`src/rtl/level_loader_if.sv`:
```
// rtl/level_loader_if.sv - level loader request, ROM and map-write bundle
interface level_loader_if;
  logic       start;
  logic [2:0] level;
  logic [9:0] rom_addr;
  logic [3:0] rom_data;
  logic       wr_en;
  logic [3:0] wr_x;
  logic [3:0] wr_y;
  logic [3:0] wr_cur;
  logic [3:0] wr_env;
  logic [3:0] p_x;
  logic [3:0] p_y;
  logic [6:0] box_num;
  logic       busy;
  logic       ready;
  logic       err;

  // Game side: requests loads, supplies ROM data, consumes writes and results.
  modport master (
    output start, level, rom_data,
    input  rom_addr, wr_en, wr_x, wr_y, wr_cur, wr_env,
    input  p_x, p_y, box_num, busy, ready, err
  );

  // Loader side.
  modport slave (
    input  start, level, rom_data,
    output rom_addr, wr_en, wr_x, wr_y, wr_cur, wr_env,
    output p_x, p_y, box_num, busy, ready, err
  );
endinterface

```
`src/rtl/level_loader.sv`:
```
// rtl/level_loader.sv - streams one level from ROM into the current/environment maps
module level_loader #(
  parameter int         MAP_W          = 10,
  parameter int         MAP_H          = 10,
  parameter int         MAX_LEVEL      = 3,
  parameter int         ROM_LAT        = 2,
  parameter logic [3:0] CODE_GROUND    = 4'd0,
  parameter logic [3:0] CODE_TARGET    = 4'd2,
  parameter logic [3:0] CODE_BOX       = 4'd3,
  parameter logic [3:0] CODE_PLAYER    = 4'd4,
  parameter logic [3:0] CODE_PLAYER_UP = 4'd4
) (
  input logic           clk,
  input logic           rst_n,
  level_loader_if.slave bus
);

  localparam int CELLS = MAP_W * MAP_H;
  localparam int TL    = ROM_LAT - 1;

  localparam logic [1:0] S_IDLE  = 2'd0;
  localparam logic [1:0] S_FETCH = 2'd1;
  localparam logic [1:0] S_DRAIN = 2'd2;
  localparam logic [1:0] S_DONE  = 2'd3;

  // Flat ROM address of cell (x,y) within level lv (levels are 1-based).
  function automatic logic [9:0] cell_addr(input logic [2:0] lv, input logic [3:0] x,
                                           input logic [3:0] y);
    logic [9:0] lv_off;
    lv_off = 10'(lv) - 10'd1;
    return lv_off * 10'(CELLS) + 10'(y) * 10'(MAP_W) + 10'(x);
  endfunction

  logic [1:0] state_q, state_d;
  logic [2:0] level_q;
  logic [3:0] x_q, y_q, x_d, y_d;
  logic [9:0] rom_addr_q;

  logic       tag_v_q [ROM_LAT];
  logic [3:0] tag_x_q [ROM_LAT];
  logic [3:0] tag_y_q [ROM_LAT];
  logic       tags_busy;

  logic       wr_en_q;
  logic [3:0] wr_x_q, wr_y_q, wr_cur_q, wr_env_q;
  logic [3:0] p_x_q, p_y_q;
  logic [6:0] player_cnt_q, box_cnt_q, target_cnt_q;
  logic       busy_q, ready_q, err_q;

  logic level_ok, accept_ok, accept_bad, last_cell, bad_map;

  assign level_ok   = (bus.level != 3'd0) && (int'(bus.level) <= MAX_LEVEL);
  assign accept_ok  = (state_q == S_IDLE) && bus.start && level_ok;
  assign accept_bad = (state_q == S_IDLE) && bus.start && !level_ok;
  assign last_cell  = (x_q == 4'(MAP_W - 1)) && (y_q == 4'(MAP_H - 1));
  assign bad_map    = (player_cnt_q != 7'd1) || (box_cnt_q == 7'd0) ||
                      (box_cnt_q != target_cnt_q);

  // Any cell still in flight between address issue and the write register.
  always_comb begin
    tags_busy = 1'b0;
    for (int i = 0; i < ROM_LAT; i++) tags_busy = tags_busy | tag_v_q[i];
  end

  // Next scan position, x fastest.
  always_comb begin
    x_d = x_q;
    y_d = y_q;
    if (x_q == 4'(MAP_W - 1)) begin
      x_d = 4'd0;
      y_d = y_q + 4'd1;
    end else begin
      x_d = x_q + 4'd1;
    end
  end

  // Sequencer next state.
  always_comb begin
    state_d = state_q;
    case (state_q)
      S_IDLE:  if (accept_ok) state_d = S_FETCH;
               else if (accept_bad) state_d = S_DONE;
      S_FETCH: if (last_cell) state_d = S_DRAIN;
      S_DRAIN: if (!tags_busy) state_d = S_DONE;
      S_DONE:  state_d = S_IDLE;
      default: state_d = S_IDLE;
    endcase
  end

  // State plus status flags; ready/err pulse on entry to DONE.
  always_ff @(posedge clk or negedge rst_n) begin
    if (!rst_n) begin
      state_q <= S_IDLE;
      busy_q  <= 1'b0;
      ready_q <= 1'b0;
      err_q   <= 1'b0;
    end else begin
      state_q <= state_d;
      busy_q  <= (state_d == S_FETCH) || (state_d == S_DRAIN);
      ready_q <= (state_d == S_DONE);
      err_q   <= accept_bad ||
                 ((state_q == S_DRAIN) && (state_d == S_DONE) && bad_map);
    end
  end

  // Address generator: first address on accept, then one per FETCH cycle.
  always_ff @(posedge clk or negedge rst_n) begin
    if (!rst_n) begin
      level_q    <= 3'd0;
      x_q        <= 4'd0;
      y_q        <= 4'd0;
      rom_addr_q <= 10'd0;
    end else if (accept_ok) begin
      level_q    <= bus.level;
      x_q        <= 4'd0;
      y_q        <= 4'd0;
      rom_addr_q <= cell_addr(bus.level, 4'd0, 4'd0);
    end else if ((state_q == S_FETCH) && !last_cell) begin
      x_q        <= x_d;
      y_q        <= y_d;
      rom_addr_q <= cell_addr(level_q, x_d, y_d);
    end
  end

  // Tag pipeline: carries each issued cell's position until its ROM data arrives.
  always_ff @(posedge clk or negedge rst_n) begin
    if (!rst_n) begin
      for (int i = 0; i < ROM_LAT; i++) begin
        tag_v_q[i] <= 1'b0;
        tag_x_q[i] <= 4'd0;
        tag_y_q[i] <= 4'd0;
      end
    end else begin
      tag_v_q[0] <= (state_q == S_FETCH);
      tag_x_q[0] <= x_q;
      tag_y_q[0] <= y_q;
      for (int i = 1; i < ROM_LAT; i++) begin
        tag_v_q[i] <= tag_v_q[i-1];
        tag_x_q[i] <= tag_x_q[i-1];
        tag_y_q[i] <= tag_y_q[i-1];
      end
    end
  end

  // Map write register plus player/box/target bookkeeping from arriving ROM data.
  always_ff @(posedge clk or negedge rst_n) begin
    if (!rst_n) begin
      wr_en_q      <= 1'b0;
      wr_x_q       <= 4'd0;
      wr_y_q       <= 4'd0;
      wr_cur_q     <= 4'd0;
      wr_env_q     <= 4'd0;
      p_x_q        <= 4'd0;
      p_y_q        <= 4'd0;
      player_cnt_q <= 7'd0;
      box_cnt_q    <= 7'd0;
      target_cnt_q <= 7'd0;
    end else begin
      wr_en_q <= tag_v_q[TL];
      if (accept_ok) begin
        p_x_q        <= 4'd0;
        p_y_q        <= 4'd0;
        player_cnt_q <= 7'd0;
        box_cnt_q    <= 7'd0;
        target_cnt_q <= 7'd0;
      end else if (tag_v_q[TL]) begin
        wr_x_q <= tag_x_q[TL];
        wr_y_q <= tag_y_q[TL];
        if (bus.rom_data == CODE_PLAYER) begin
          wr_cur_q     <= CODE_PLAYER_UP;
          wr_env_q     <= CODE_GROUND;
          p_x_q        <= tag_x_q[TL];
          p_y_q        <= tag_y_q[TL];
          player_cnt_q <= player_cnt_q + 7'd1;
        end else if (bus.rom_data == CODE_BOX) begin
          wr_cur_q  <= CODE_BOX;
          wr_env_q  <= CODE_GROUND;
          box_cnt_q <= box_cnt_q + 7'd1;
        end else if (bus.rom_data == CODE_TARGET) begin
          wr_cur_q     <= CODE_TARGET;
          wr_env_q     <= CODE_TARGET;
          target_cnt_q <= target_cnt_q + 7'd1;
        end else begin
          wr_cur_q <= bus.rom_data;
          wr_env_q <= bus.rom_data;
        end
      end
    end
  end

  assign bus.rom_addr = rom_addr_q;
  assign bus.wr_en    = wr_en_q;
  assign bus.wr_x     = wr_x_q;
  assign bus.wr_y     = wr_y_q;
  assign bus.wr_cur   = wr_cur_q;
  assign bus.wr_env   = wr_env_q;
  assign bus.p_x      = p_x_q;
  assign bus.p_y      = p_y_q;
  assign bus.box_num  = box_cnt_q;
  assign bus.busy     = busy_q;
  assign bus.ready    = ready_q;
  assign bus.err      = err_q;

endmodule
```
`src/flat_wrapper.sv`:
```
// flat-port wrapper written by rule: the top's interface ports become plain ports
module level_loader_flat 
#(
  parameter int         MAP_W          = 10,
  parameter int         MAP_H          = 10,
  parameter int         MAX_LEVEL      = 3,
  parameter int         ROM_LAT        = 2,
  parameter logic [3:0] CODE_GROUND    = 4'd0,
  parameter logic [3:0] CODE_TARGET    = 4'd2,
  parameter logic [3:0] CODE_BOX       = 4'd3,
  parameter logic [3:0] CODE_PLAYER    = 4'd4,
  parameter logic [3:0] CODE_PLAYER_UP = 4'd4
)
  (clk, rst_n, bus_start, bus_level, bus_rom_data, bus_rom_addr, bus_wr_en, bus_wr_x, bus_wr_y, bus_wr_cur, bus_wr_env, bus_p_x, bus_p_y, bus_box_num, bus_busy, bus_ready, bus_err);
  level_loader_if bus_i ();
  input logic clk;
  input logic rst_n;
  input wire logic [$bits(bus_i.start)-1:0] bus_start;
  input wire logic [$bits(bus_i.level)-1:0] bus_level;
  input wire logic [$bits(bus_i.rom_data)-1:0] bus_rom_data;
  output wire logic [$bits(bus_i.rom_addr)-1:0] bus_rom_addr;
  output wire logic [$bits(bus_i.wr_en)-1:0] bus_wr_en;
  output wire logic [$bits(bus_i.wr_x)-1:0] bus_wr_x;
  output wire logic [$bits(bus_i.wr_y)-1:0] bus_wr_y;
  output wire logic [$bits(bus_i.wr_cur)-1:0] bus_wr_cur;
  output wire logic [$bits(bus_i.wr_env)-1:0] bus_wr_env;
  output wire logic [$bits(bus_i.p_x)-1:0] bus_p_x;
  output wire logic [$bits(bus_i.p_y)-1:0] bus_p_y;
  output wire logic [$bits(bus_i.box_num)-1:0] bus_box_num;
  output wire logic [$bits(bus_i.busy)-1:0] bus_busy;
  output wire logic [$bits(bus_i.ready)-1:0] bus_ready;
  output wire logic [$bits(bus_i.err)-1:0] bus_err;
  assign bus_i.start = bus_start;
  assign bus_i.level = bus_level;
  assign bus_i.rom_data = bus_rom_data;
  assign bus_rom_addr = bus_i.rom_addr;
  assign bus_wr_en = bus_i.wr_en;
  assign bus_wr_x = bus_i.wr_x;
  assign bus_wr_y = bus_i.wr_y;
  assign bus_wr_cur = bus_i.wr_cur;
  assign bus_wr_env = bus_i.wr_env;
  assign bus_p_x = bus_i.p_x;
  assign bus_p_y = bus_i.p_y;
  assign bus_box_num = bus_i.box_num;
  assign bus_busy = bus_i.busy;
  assign bus_ready = bus_i.ready;
  assign bus_err = bus_i.err;
  level_loader #(.MAP_W(MAP_W), .MAP_H(MAP_H), .MAX_LEVEL(MAX_LEVEL), .ROM_LAT(ROM_LAT), .CODE_GROUND(CODE_GROUND), .CODE_TARGET(CODE_TARGET), .CODE_BOX(CODE_BOX), .CODE_PLAYER(CODE_PLAYER), .CODE_PLAYER_UP(CODE_PLAYER_UP)) u_core (.clk(clk), .rst_n(rst_n), .bus(bus_i));
endmodule
```
`config.mk`:
```
export PLATFORM = asap7
export DESIGN_NAME = level_loader_flat
export DESIGN_NICKNAME = d
export VERILOG_FILES = /design/src/rtl/level_loader_if.sv /design/src/rtl/level_loader.sv /design/src/flat_wrapper.sv
export SDC_FILE = /design/constraint.sdc
export NUM_CORES = 1
export LEC_CHECK = 0
export BUFFER_PORTS_ARGS = -buffer_cell BUFx2_ASAP7_75t_R
export CAP_MARGIN = 25
export CORE_MARGIN = 1.5
export CORE_UTILIZATION = 50
export CORNER = BC
export DETAILED_ROUTE_END_ITERATION = 12
export PLACE_DENSITY = 0.73
export SLEW_MARGIN = 15
export SYNTH_ARGS = -nofsm -noshare
export SYNTH_HDL_FRONTEND = slang
export SYNTH_SLANG_ARGS = --single-unit
```
`constraint.sdc`:
```
# times in ps, capacitances in fF
create_clock -name clk -period 410 [get_ports clk]
set_clock_uncertainty 15 [all_clocks]
set_input_delay 82 -clock clk [delete_from_list [all_inputs] [get_ports clk]]
set_output_delay 82 -clock clk [all_outputs]
set_load 10 [all_outputs]
```
==> qor.yml, run 1 <==
status:
  outcome: "complete, but fails checks"
  violations: "setup timing"
logic_synthesis:
  netlist_instances: 452
  synth-seq-cells: 88
  synthArstFlopShare_pct: 100
  synth-seq-area-share_pct: 49.4
  synth.distinct_cells: 46
  yosysMostFrequentCell: "DFFASRHQNx1"
  synth-main-ff-cell: "DFFASRHQNx1"
  synth_common_cells: "88 x DFFASRHQNx1, 80 x INVx1, 39 x NAND2x1"
  synth_top_area_share_pct: 49.4
  yosysWarnings: 1
  syn_avg_cell_area_um2: 0.149
  synth.area.top_cells: "DFFASRHQNx1 49%, INVx1 5.2%, NAND2x1 5.1%"
  yosysTopAreaCell: "DFFASRHQNx1"
  synth.cell_area_um2: 67.5
floorplanning:
  fp.dieW_um: 14.6
  core.rowCount: 42
  dieArea_um2: 214
  die_y_um: 14.6
  start_util_pct: 51.3
  core_area_um2: 132
  io_pins: 55
worst_hold_path:
  holdPathStages: 1
  min_path_type: "flip-flop to flip-flop"
setup_path:
  cp_max_fo: 5
  arrival_ps: 437
  crit_slowest_cell: "DFFASRHQNx1"
  critical_path_class: "flip-flop to flip-flop"
  cp.buffers_inverters: 3
  cp-end-kind: "flip-flop"
  critPathMaxStageDelay_ps: 57
  cp-start-kind: "flip-flop"
  cp.depth: 16
  rr_worst_depth: 16
  crit_top_cell: "FAx1"
  crit_path_cell_trace: "INVx6, OR5x1, NOR2x1, AO21x1, XNOR2x2, FAx1, INVx1, FAx1, INVx1, FAx1, FAx1, OA31x2, OA22x2, OAI22x1, XNOR2x2, AO32x1"
  path_delay_family: "adder cells"
  critPathRequiredTime_ps: 429
clock_tree:
  cts_buffers: 9
  htree_levels: 3
  path_clk_slew_ps: 23
  clock-root-buffer: "BUFx4"
  clock_path_buffers: 2
  hold_buffers: 0
  cts_tree: "built"
  clk_latency_ps: 50
  cts-resized-gates: 0
  cts_sinks: 88
drt:
  drt_iter0_drc: 75
  wl_per_cell_um: 1.73
  viasPerCell: 6.45
  routed-via-count: 4454
  first_pass_iters: 3
  drc: 0
  wl_um: 1200
  ant_nets: 0
sta:
  setup_slack_ps: -7.39
  tightest_slew_ps: 160
  rsz0062_at_grt: "true"
  fin_crit_ps: 417
  fmaxAchievable_mhz: 2400
  min_period_over_period_pct: 102
  hold_ws_ps: 13.5
  slew_violations: 0
  setup_viol: 1
  maxSlewHeadroom_pct: 50.1
  hold_viol: 0
layout:
  nets: 617
  seqCellArea_um2: 33.4
  fillers: 674
  multi_input_area_um2: 28.3
  diodes: 0
  drive_gt1_share_pct: 32.6
  synthToLayoutAreaGrowth_pct: 17.1
global_routing:
  grt_remaining_overflow: 0
  grt_pass1_wl_um: 1940
  grt_usage_pct: 6.95
  grt_max_degree: 47
  grt_pass1_vias: 4050
pwr:
  p_leak_nw: 38.2
  ir_worst_vdd_mv: 5.48
  finalPower_mw: 1.91
  power_density_nw_per_um2: 24200
run:
  max_cap_viol_count: 0
placement:
  pre_cts_ws_ps: -5.09
  hpwl_um: 924
  io_buffers: 54
  gp_congestion: 0.551
==> per-stage QoR <==
stage          setup TNS [ps]  instance area [µm²]  std cells  util, %
6_report                -7.39                 79.1        691     60.1
2_1_floorplan           -2.90                 71.4        539        -
3_3_place_gp                0                 77.3        673     58.7
4_1_cts                 -4.99                 79.1        691     60.1
5_1_grt                 -18.6                 79.1        691     60.1
3_5_place_dp            -5.09                 77.3        673     58.7
==> final timing paths <==
check,from,end,slack [ps]
setup reg to reg,u_core.x_q[1],u_core.bus.rom_addr[8],-7
hold reg to reg,u_core.tag_y_q[6],u_core.tag_y_q[2],13
max in group asynchronous,rst_n,u_core.target_cnt_q[3],247
setup / recovery,u_core.x_q[1],u_core.bus.rom_addr[8],-7
hold / removal,u_core.tag_y_q[6],u_core.tag_y_q[2],13
min in group asynchronous,rst_n,u_core.bus.wr_x[3],40
==> cells in the final DEF (no fill, tap or decap), types with 5 or more instances in the layout <==
master	instances
AND2x2	21
AND3x1	22
AO21x1	19
AO32x1	9
BUFx2	56
BUFx3	20
BUFx4	9
DFFASRHQNx1	88
FAx1	5
INVx1	80
NAND2x1	39
NOR2x1	7
OA211x2	14
OA21x2	18
OAI21x1	6
OR2x2	8
OR3x1	17
OR4x1	5
TIEHIx1	88
XNOR2x2	13
XOR2x2	13
==> power breakdown <==
group          switching (mW)  internal, mW  leakage (nW)
Sequential             0.0915         0.477          9.64
Combinational           0.673         0.481          27.4
Clock                   0.110        0.0812          1.24
Total                   0.875          1.04          38.2
==> logic make-up (layout without fill, tap and decap cells) <==
logic type	count (synthesis)	after routing	synth area share, %
simple gates	134	134	18.2
buf+inv	106	174	8.61
compound gates	88	88	15.1
flops	88	88	49.4
xor+xnor	28	28	6.69
fa+ha+maj	7	7	1.90
other cells	1	88	0.0648
==> timing repair <==
item,CTS,global route
setup buffers,2,0
setup endpoints to repair,1,1
gates cloned,0,0
pin swaps,5,1
==> layout make-up <==
type / count / area share (%)
timing repair buffer: 74 / 7.19
clock inverter: 4 / 0.424
sequential: 88 / 42.2
clock buffer: 12 / 1.64
tie: 88 / 4.87
inverter: 84 / 4.79
tap: 84 / 3.10
multi-input combinational: 257 / 35.8
==> per-layer routing <==
layer / share of wire, % / up-vias / global-route usage [%] / routed length [µm]
M2: 39 / 2470 / 16.7 / 463
M1: - / 1675 / - / -
M5: 2.6 / 0 / 1.86 / 31
M7: 0 / - / 0 / 0
M4: 11 / 32 / 1.98 / 126
M3: 48 / 277 / 13.5 / 577
M6: 0 / 0 / 0 / 0
==> state kept, by name (all words and copies together) (netlist names), 4 cells and up <==
| register | cells |
|---|---|
| u_core.bus.box_num | 7 |
| u_core.bus.p_x | 4 |
| u_core.bus.p_y | 4 |
| u_core.bus.rom_addr | 10 |
| u_core.bus.wr_env | 4 |
| u_core.bus.wr_x | 4 |
| u_core.bus.wr_y | 4 |
| u_core.player_cnt_q | 7 |
| u_core.tag_x_q | 8 |
| u_core.tag_y_q | 8 |
| u_core.target_cnt_q | 7 |
| u_core.y_q | 4 |
(Power assumes the default switching activity.)
==> inputs of run 2 (changes only) <==
Settings changed: CTS_BUF_LIST set to BUFx8_ASAP7_75t_R.
==> run 2 against run 1 <==
  * The flow still finishes with violations (setup timing)
  * Power up 1.7%
  * Critical path depth unchanged
  * Sequential share of layout area fell by 0.22 points
  * First-iteration DRC count is 2.7% higher
  * Combinational power is essentially flat
  * Maximum frequency grew 0.72%
  * Core utilization grew 0.32 points
  * Routed wire length is 0.42% higher
  * Register-to-register slack improved by 3 ps
  * Worst hold slack improved by 0.31 ps
  * Setup slack improved by 3.0 ps
  * Clock power grew 16%
  * Critical path type unchanged
  * Critical endpoint unchanged
  * Largest power group unchanged
==> qor.yml, run 2 (synthesis gave the netlist of run 1 again) <==
status:
  outcome: "complete, but fails checks"
  violations: "setup timing"
clock_tree:
  cts_tree: "built"
  cts_sinks: 88
  clk_latency_ps: 42
  path_clk_slew_ps: 14
  clock_path_buffers: 2
  htree_levels: 3
  cts_buffers: 9
  hold_buffers: 0
  clock-root-buffer: "BUFx8"
setup_path:
  crit_slowest_cell: "DFFASRHQNx1"
  cp-start-kind: "flip-flop"
  cp-end-kind: "flip-flop"
  critical_path_class: "flip-flop to flip-flop"
  critPathMaxStageDelay_ps: 55
  cp_max_fo: 5
  arrival_ps: 426
  crit_path_cell_trace: "INVx6, OR5x1, NOR2x1, AO21x1, XNOR2x2, FAx1, INVx1, FAx1, INVx1, FAx1, FAx1, OA31x2, OA22x2, OAI22x1, XNOR2x2, AO32x1"
  crit_top_cell: "FAx1"
  critPathRequiredTime_ps: 422
global_routing:
  grt_pass1_wl_um: 1940
  grt_usage_pct: 6.99
  grt_remaining_overflow: 0
  grt_max_degree: 47
  grt_pass1_vias: 4059
layout:
  layout.cell_area.non_filler_um2: 79.5
  synthToLayoutAreaGrowth_pct: 17.7
  utilization_pct: 60.4
  drive_gt1_share_pct: 32.3
  final_cell_mix: "88 x DFFASRHQNx1, 88 x TIEHIx1, 82 x INVx1"
  nets: 617
  largest_reg_flops: 10
  diodes: 0
drt:
  ant_nets: 0
  wl_um: 1200
  wl_m2_um: 459
  wl_m3_um: 586
  wl_per_cell_um: 1.74
  drc: 0
  routed-via-count: 4475
  drt_iter0_drc: 77
  first_pass_iters: 4
  viasPerCell: 6.48
  wl_m4_um: 125
placement:
  hpwl_um: 924
  pre_cts_ws_ps: -5.09
  postPlaceCellArea_um2: 77.3
  gp_congestion: 0.551
  io_buffers: 54
sta:
  hold_ws_ps: 13.8
  rsz0062_at_grt: "true"
  slew_violations: 0
  setup_slack_ps: -4.40
  tightest_slew_ps: 159
  fmaxAchievable_mhz: 2410
  fin_crit_ps: 414
  hold_viol: 0
  maxSlewHeadroom_pct: 50.3
  min_period_over_period_pct: 101
  setup_viol: 1
  setup_tns_ps: -4.40
worst_hold_path:
  min_path_type: "flip-flop to flip-flop"
floorplanning:
  dieArea_um2: 214
  start_util_pct: 51.3
  die_y_um: 14.6
  core.rowCount: 42
  core_area_um2: 132
  io_pins: 55
  fp.dieW_um: 14.6
run:
  max_cap_viol_count: 0
pwr:
  power_density_nw_per_um2: 24500
  ir_worst_vdd_mv: 5.66
  p_leak_nw: 38.7
-- run 2: cell count changes in the layout (fill, tap and decap cells not counted) --
cell | previous run | this run
BUFx4 | 9 | 0
BUFx8 | 0 | 9
BUFx2 | 56 | 54
INVx1 | 80 | 82
BUFx12 | 1 | 0
INVx2 | 3 | 4
-- run 2: final cells by class --
type                       count  area, µm²
fill                         676       52.1
sequential                    88       33.4
multi-input combinational    257       28.3
timing repair buffer          74       5.69
tie                           88       3.85
inverter                      84       3.79
tap                           84       2.45
clock buffer                   9       1.57
clock inverter                 7      0.481
-- run 2: final timing paths --
path	start	to	slack (ps)	depth (start not counted)
min in group asynchronous	rst_n	u_core.bus.wr_x[3]	49	1
setup reg to reg	u_core.x_q[1]	u_core.bus.rom_addr[8]	-4	16
hold / removal	u_core.tag_y_q[6]	u_core.tag_y_q[2]	14	1
max in group asynchronous	rst_n	u_core.target_cnt_q[3]	241	2
setup / recovery	u_core.x_q[1]	u_core.bus.rom_addr[8]	-4	16
hold reg to reg	u_core.tag_y_q[6]	u_core.tag_y_q[2]	14	1
-- run 2: worst max-delay path: cells and delay by family (launching register included) --
family,cells,cell delay [ps]
fa+ha+maj,4,102
xor+xnor,2,49
simple gates,2,56
compound gates,5,85
flops,1,55
buf+inv,3,35
-- run 2: power by group --
part | internal, mW | switching, mW
Clock | 0.107 | 0.115
Combinational | 0.481 | 0.673
Sequential | 0.479 | 0.0917
-- run 2: timing repair --
action | CTS | global route
resized for setup | 0 | 0
setup buffers | 2 | 0
endpoints found under the setup margin | 1 | 1
pin swaps | 5 | 1
hold endpoints to repair | 0 | 0
-- run 2: routing by layer --
layer	vias to the layer above	track usage, %	part of all wire (%)
M1	1674	-	-
M2	2499	16.8	38
M3	271	13.5	49
M4	31	1.87	10
M5	0	2.09	2.7
M6	0	0	0
M7	-	0	0
-- run 2: metrics by stage --
step	power, mW	cells
2_1_floorplan	1.56	539
3_3_place_gp	1.72	673
5_1_grt	2.01	691
3_5_place_dp	1.73	673
4_1_cts	1.95	691
6_report	1.95	691
==> inputs of run 3 (changes only) <==
Settings changed: ABC_AREA set to 1, CTS_BUF_LIST BUFx8_ASAP7_75t_R to BUFx16f_ASAP7_75t_R.
==> run 3 against run 2 <==
  * The flow now finishes without violations
  * Sequential cell count unchanged
  * Count of clock-buffer cells in the layout unchanged
  * Synthesized cell count up 9.5%
  * Final cell count up 5.4%
  * Clock power up 58%
  * First-iteration DRC count up 3.9%
  * Register-to-register slack better by 25 ps
  * Non-clock buffer count down 15
  * Core utilization down 0.073 points
  * Power down 11%
  * Global-route usage up 0.38 points
  * Synthesized area up 2.2%
  * Largest cell class unchanged
==> qor.yml, run 3 <==
logic_synthesis:
  synthArstFlopShare_pct: 100
  synth_top_area_share_pct: 48.3
  netlist_instances: 495
  synth-main-ff-cell: "DFFASRHQNx1"
  yosysWarnings: 1
  yosysTopAreaCell: "DFFASRHQNx1"
  syn_avg_cell_area_um2: 0.139
  synth.distinct_cells: 37
  synth-seq-cells: 88
  synth_common_cells: "121 x INVx1, 88 x DFFASRHQNx1, 35 x AO21x1, 35 x NOR2x1, 34 x NAND2x1"
  synth.cell_area_um2: 69.0
  synth.area.top_cells: "DFFASRHQNx1 48%, INVx1 7.7%, AO21x1 4.4%"
  yosysMostFrequentCell: "INVx1"
  synth-seq-area-share_pct: 48.3
setup_path:
  cp_max_fo: 7
  crit_path_cell_trace: "AND2x4, NAND2x2, XOR2x2, XOR2x2, FAx1, INVx1, FAx1, INVx1, FAx1, INVx1, NAND2x1, AOI21x1, OAI21x1, XOR2x2, AO21x2"
  arrival_ps: 397
  critPathRequiredTime_ps: 418
  cp-end-kind: "flip-flop"
  cp-start-kind: "flip-flop"
  critPathMaxStageDelay_ps: 57
  critical_path_class: "flip-flop to flip-flop"
  r2r_start: "u_core.x_q[1]"
  r2r_slack_ps: 21
  crit_slowest_cell: "DFFASRHQNx1"
  critPathLaunch: "u_core.x_q[1]"
clock_tree:
  hold_buffers: 0
  htree_levels: 3
  cts_tree: "built"
  cts_buffers: 9
  cts_sinks: 88
  cts-resized-gates: 0
  path_clk_slew_ps: 10
  clock_path_buffers: 2
  clock-root-buffer: "BUFx16f"
  post-cts-setup-buffers: 0
  clk_latency_ps: 38
sta:
  fin_crit_ps: 389
  slew_violations: 0
  setup_tns_ps: 0
  hold_ws_ps: 14.3
  setup_slack_ps: 20.8
  tightest_slew_ps: 194
  fmaxAchievable_mhz: 2570
  maxSlewHeadroom_pct: 39.3
  rsz0062_at_grt: "false"
  hold_viol: 0
  setup_viol: 0
  min_period_over_period_pct: 94.9
drt:
  drt_iter0_drc: 80
  ant_nets: 0
  wl_per_cell_um: 1.73
  viasPerCell: 6.27
  first_pass_iters: 2
  drc: 0
  routed-via-count: 4564
  wl_um: 1260
global_routing:
  grt_pass1_vias: 4212
  grt_max_degree: 89
  grt_pass1_wl_um: 2060
  grt_usage_pct: 7.36
  grt_remaining_overflow: 0
layout:
  layout_commonest_cell: "INVx1"
  drive_gt1_share_pct: 20.7
  largest_reg_flops: 10
  diodes: 0
  utilization_pct: 60.3
  nets: 653
  layout.cell_area.non_filler_um2: 82.1
  seqCellArea_um2: 33.4
  stdcell_count: 728
  final_cell_mix: "121 x INVx1, 88 x DFFASRHQNx1, 88 x TIEHIx1"
  multi_input_area_um2: 29.1
  synthToLayoutAreaGrowth_pct: 18.9
  fillers: 718
placement:
  postPlaceCellArea_um2: 78.6
  gp_congestion: 0.559
  io_buffers: 54
  dp_cells: 713
  pre_cts_ws_ps: 24.3
  hpwl_um: 943
floorplanning:
  io_pins: 55
  core.rowCount: 43
  die_y_um: 14.8
  fp.dieW_um: 14.8
  start_util_pct: 50.7
  dieArea_um2: 218
  core_area_um2: 136
worst_hold_path:
  min_path_type: "flip-flop to flip-flop"
  worstHoldStart: "u_core.tag_x_q[6]"
pwr:
  power_density_nw_per_um2: 21100
  ir_worst_vdd_mv: 5.29
  finalPower_mw: 1.73
  p_leak_nw: 39.4
status:
  outcome: "finished clean"
run:
  max_cap_viol_count: 0
run 3: area by class of cell:
| type | count | share of cell area, % |
|---|---|---|
| clock buffer | 9 | 3.52 |
| clock inverter | 6 | 0.657 |
| inverter | 123 | 6.59 |
| multi-input combinational | 269 | 35.4 |
| sequential | 88 | 40.6 |
| tap | 86 | 3.06 |
| tie | 88 | 4.69 |
| timing repair buffer | 59 | 5.40 |
run 3: cells by family (layout without fill, tap and decap cells):
group                    Yosys count  after routing  synth area share [%]
AO/OA/AOI/OAI                    101            101                  15.7
XOR/XNOR                          23             23                  5.41
adder cells (fa/ha/maj)            6              6                  1.67
buffers and inverters            137            197                  9.48
flip-flops                        88             88                  48.3
other                              1             88                0.0634
AND/OR/NAND/NOR                  139            139                  19.3
run 3: path summary, 6_finish.rpt:
| path | endpoint | cells after the start |
|---|---|---|
| worst max-delay path | u_core.bus.rom_addr[7] | 15 |
| worst min-delay path | u_core.tag_x_q[2] | 1 |
| worst max register to register | u_core.bus.rom_addr[7] | 15 |
| worst min register to register | u_core.tag_x_q[2] | 1 |
| max in group asynchronous | u_core.bus.box_num[2] | 2 |
| min in group asynchronous | u_core.bus.wr_env[1] | 2 |
run 3: critical path: cells and delay by family (launching register included):
family                   cells  cell delay [ps]
adder cells (fa/ha/maj)      3               72
flip-flops                   1               57
XOR/XNOR                     3               91
AND/OR/NAND/NOR              3               56
buffers and inverters        3               43
AO/OA/AOI/OAI                3               38
run 3: metal layers:
metal	global-route usage [%]	vias up	wire, µm
M7	0	-	0
M6	0	0	0
M5	2.32	0	25
M4	1.81	32	107
M3	14.3	218	622
M2	17.6	2585	504
M1	-	1729	-
run 3: power by group:
| group | switching [mW] | total (mW) | internal, mW |
|---|---|---|---|
| sequential | 0.0794 | 0.498 | 0.419 |
| clock | 0.142 | 0.351 | 0.209 |
| combinational | 0.560 | 0.885 | 0.324 |
| total | 0.782 | 1.73 | 0.952 |
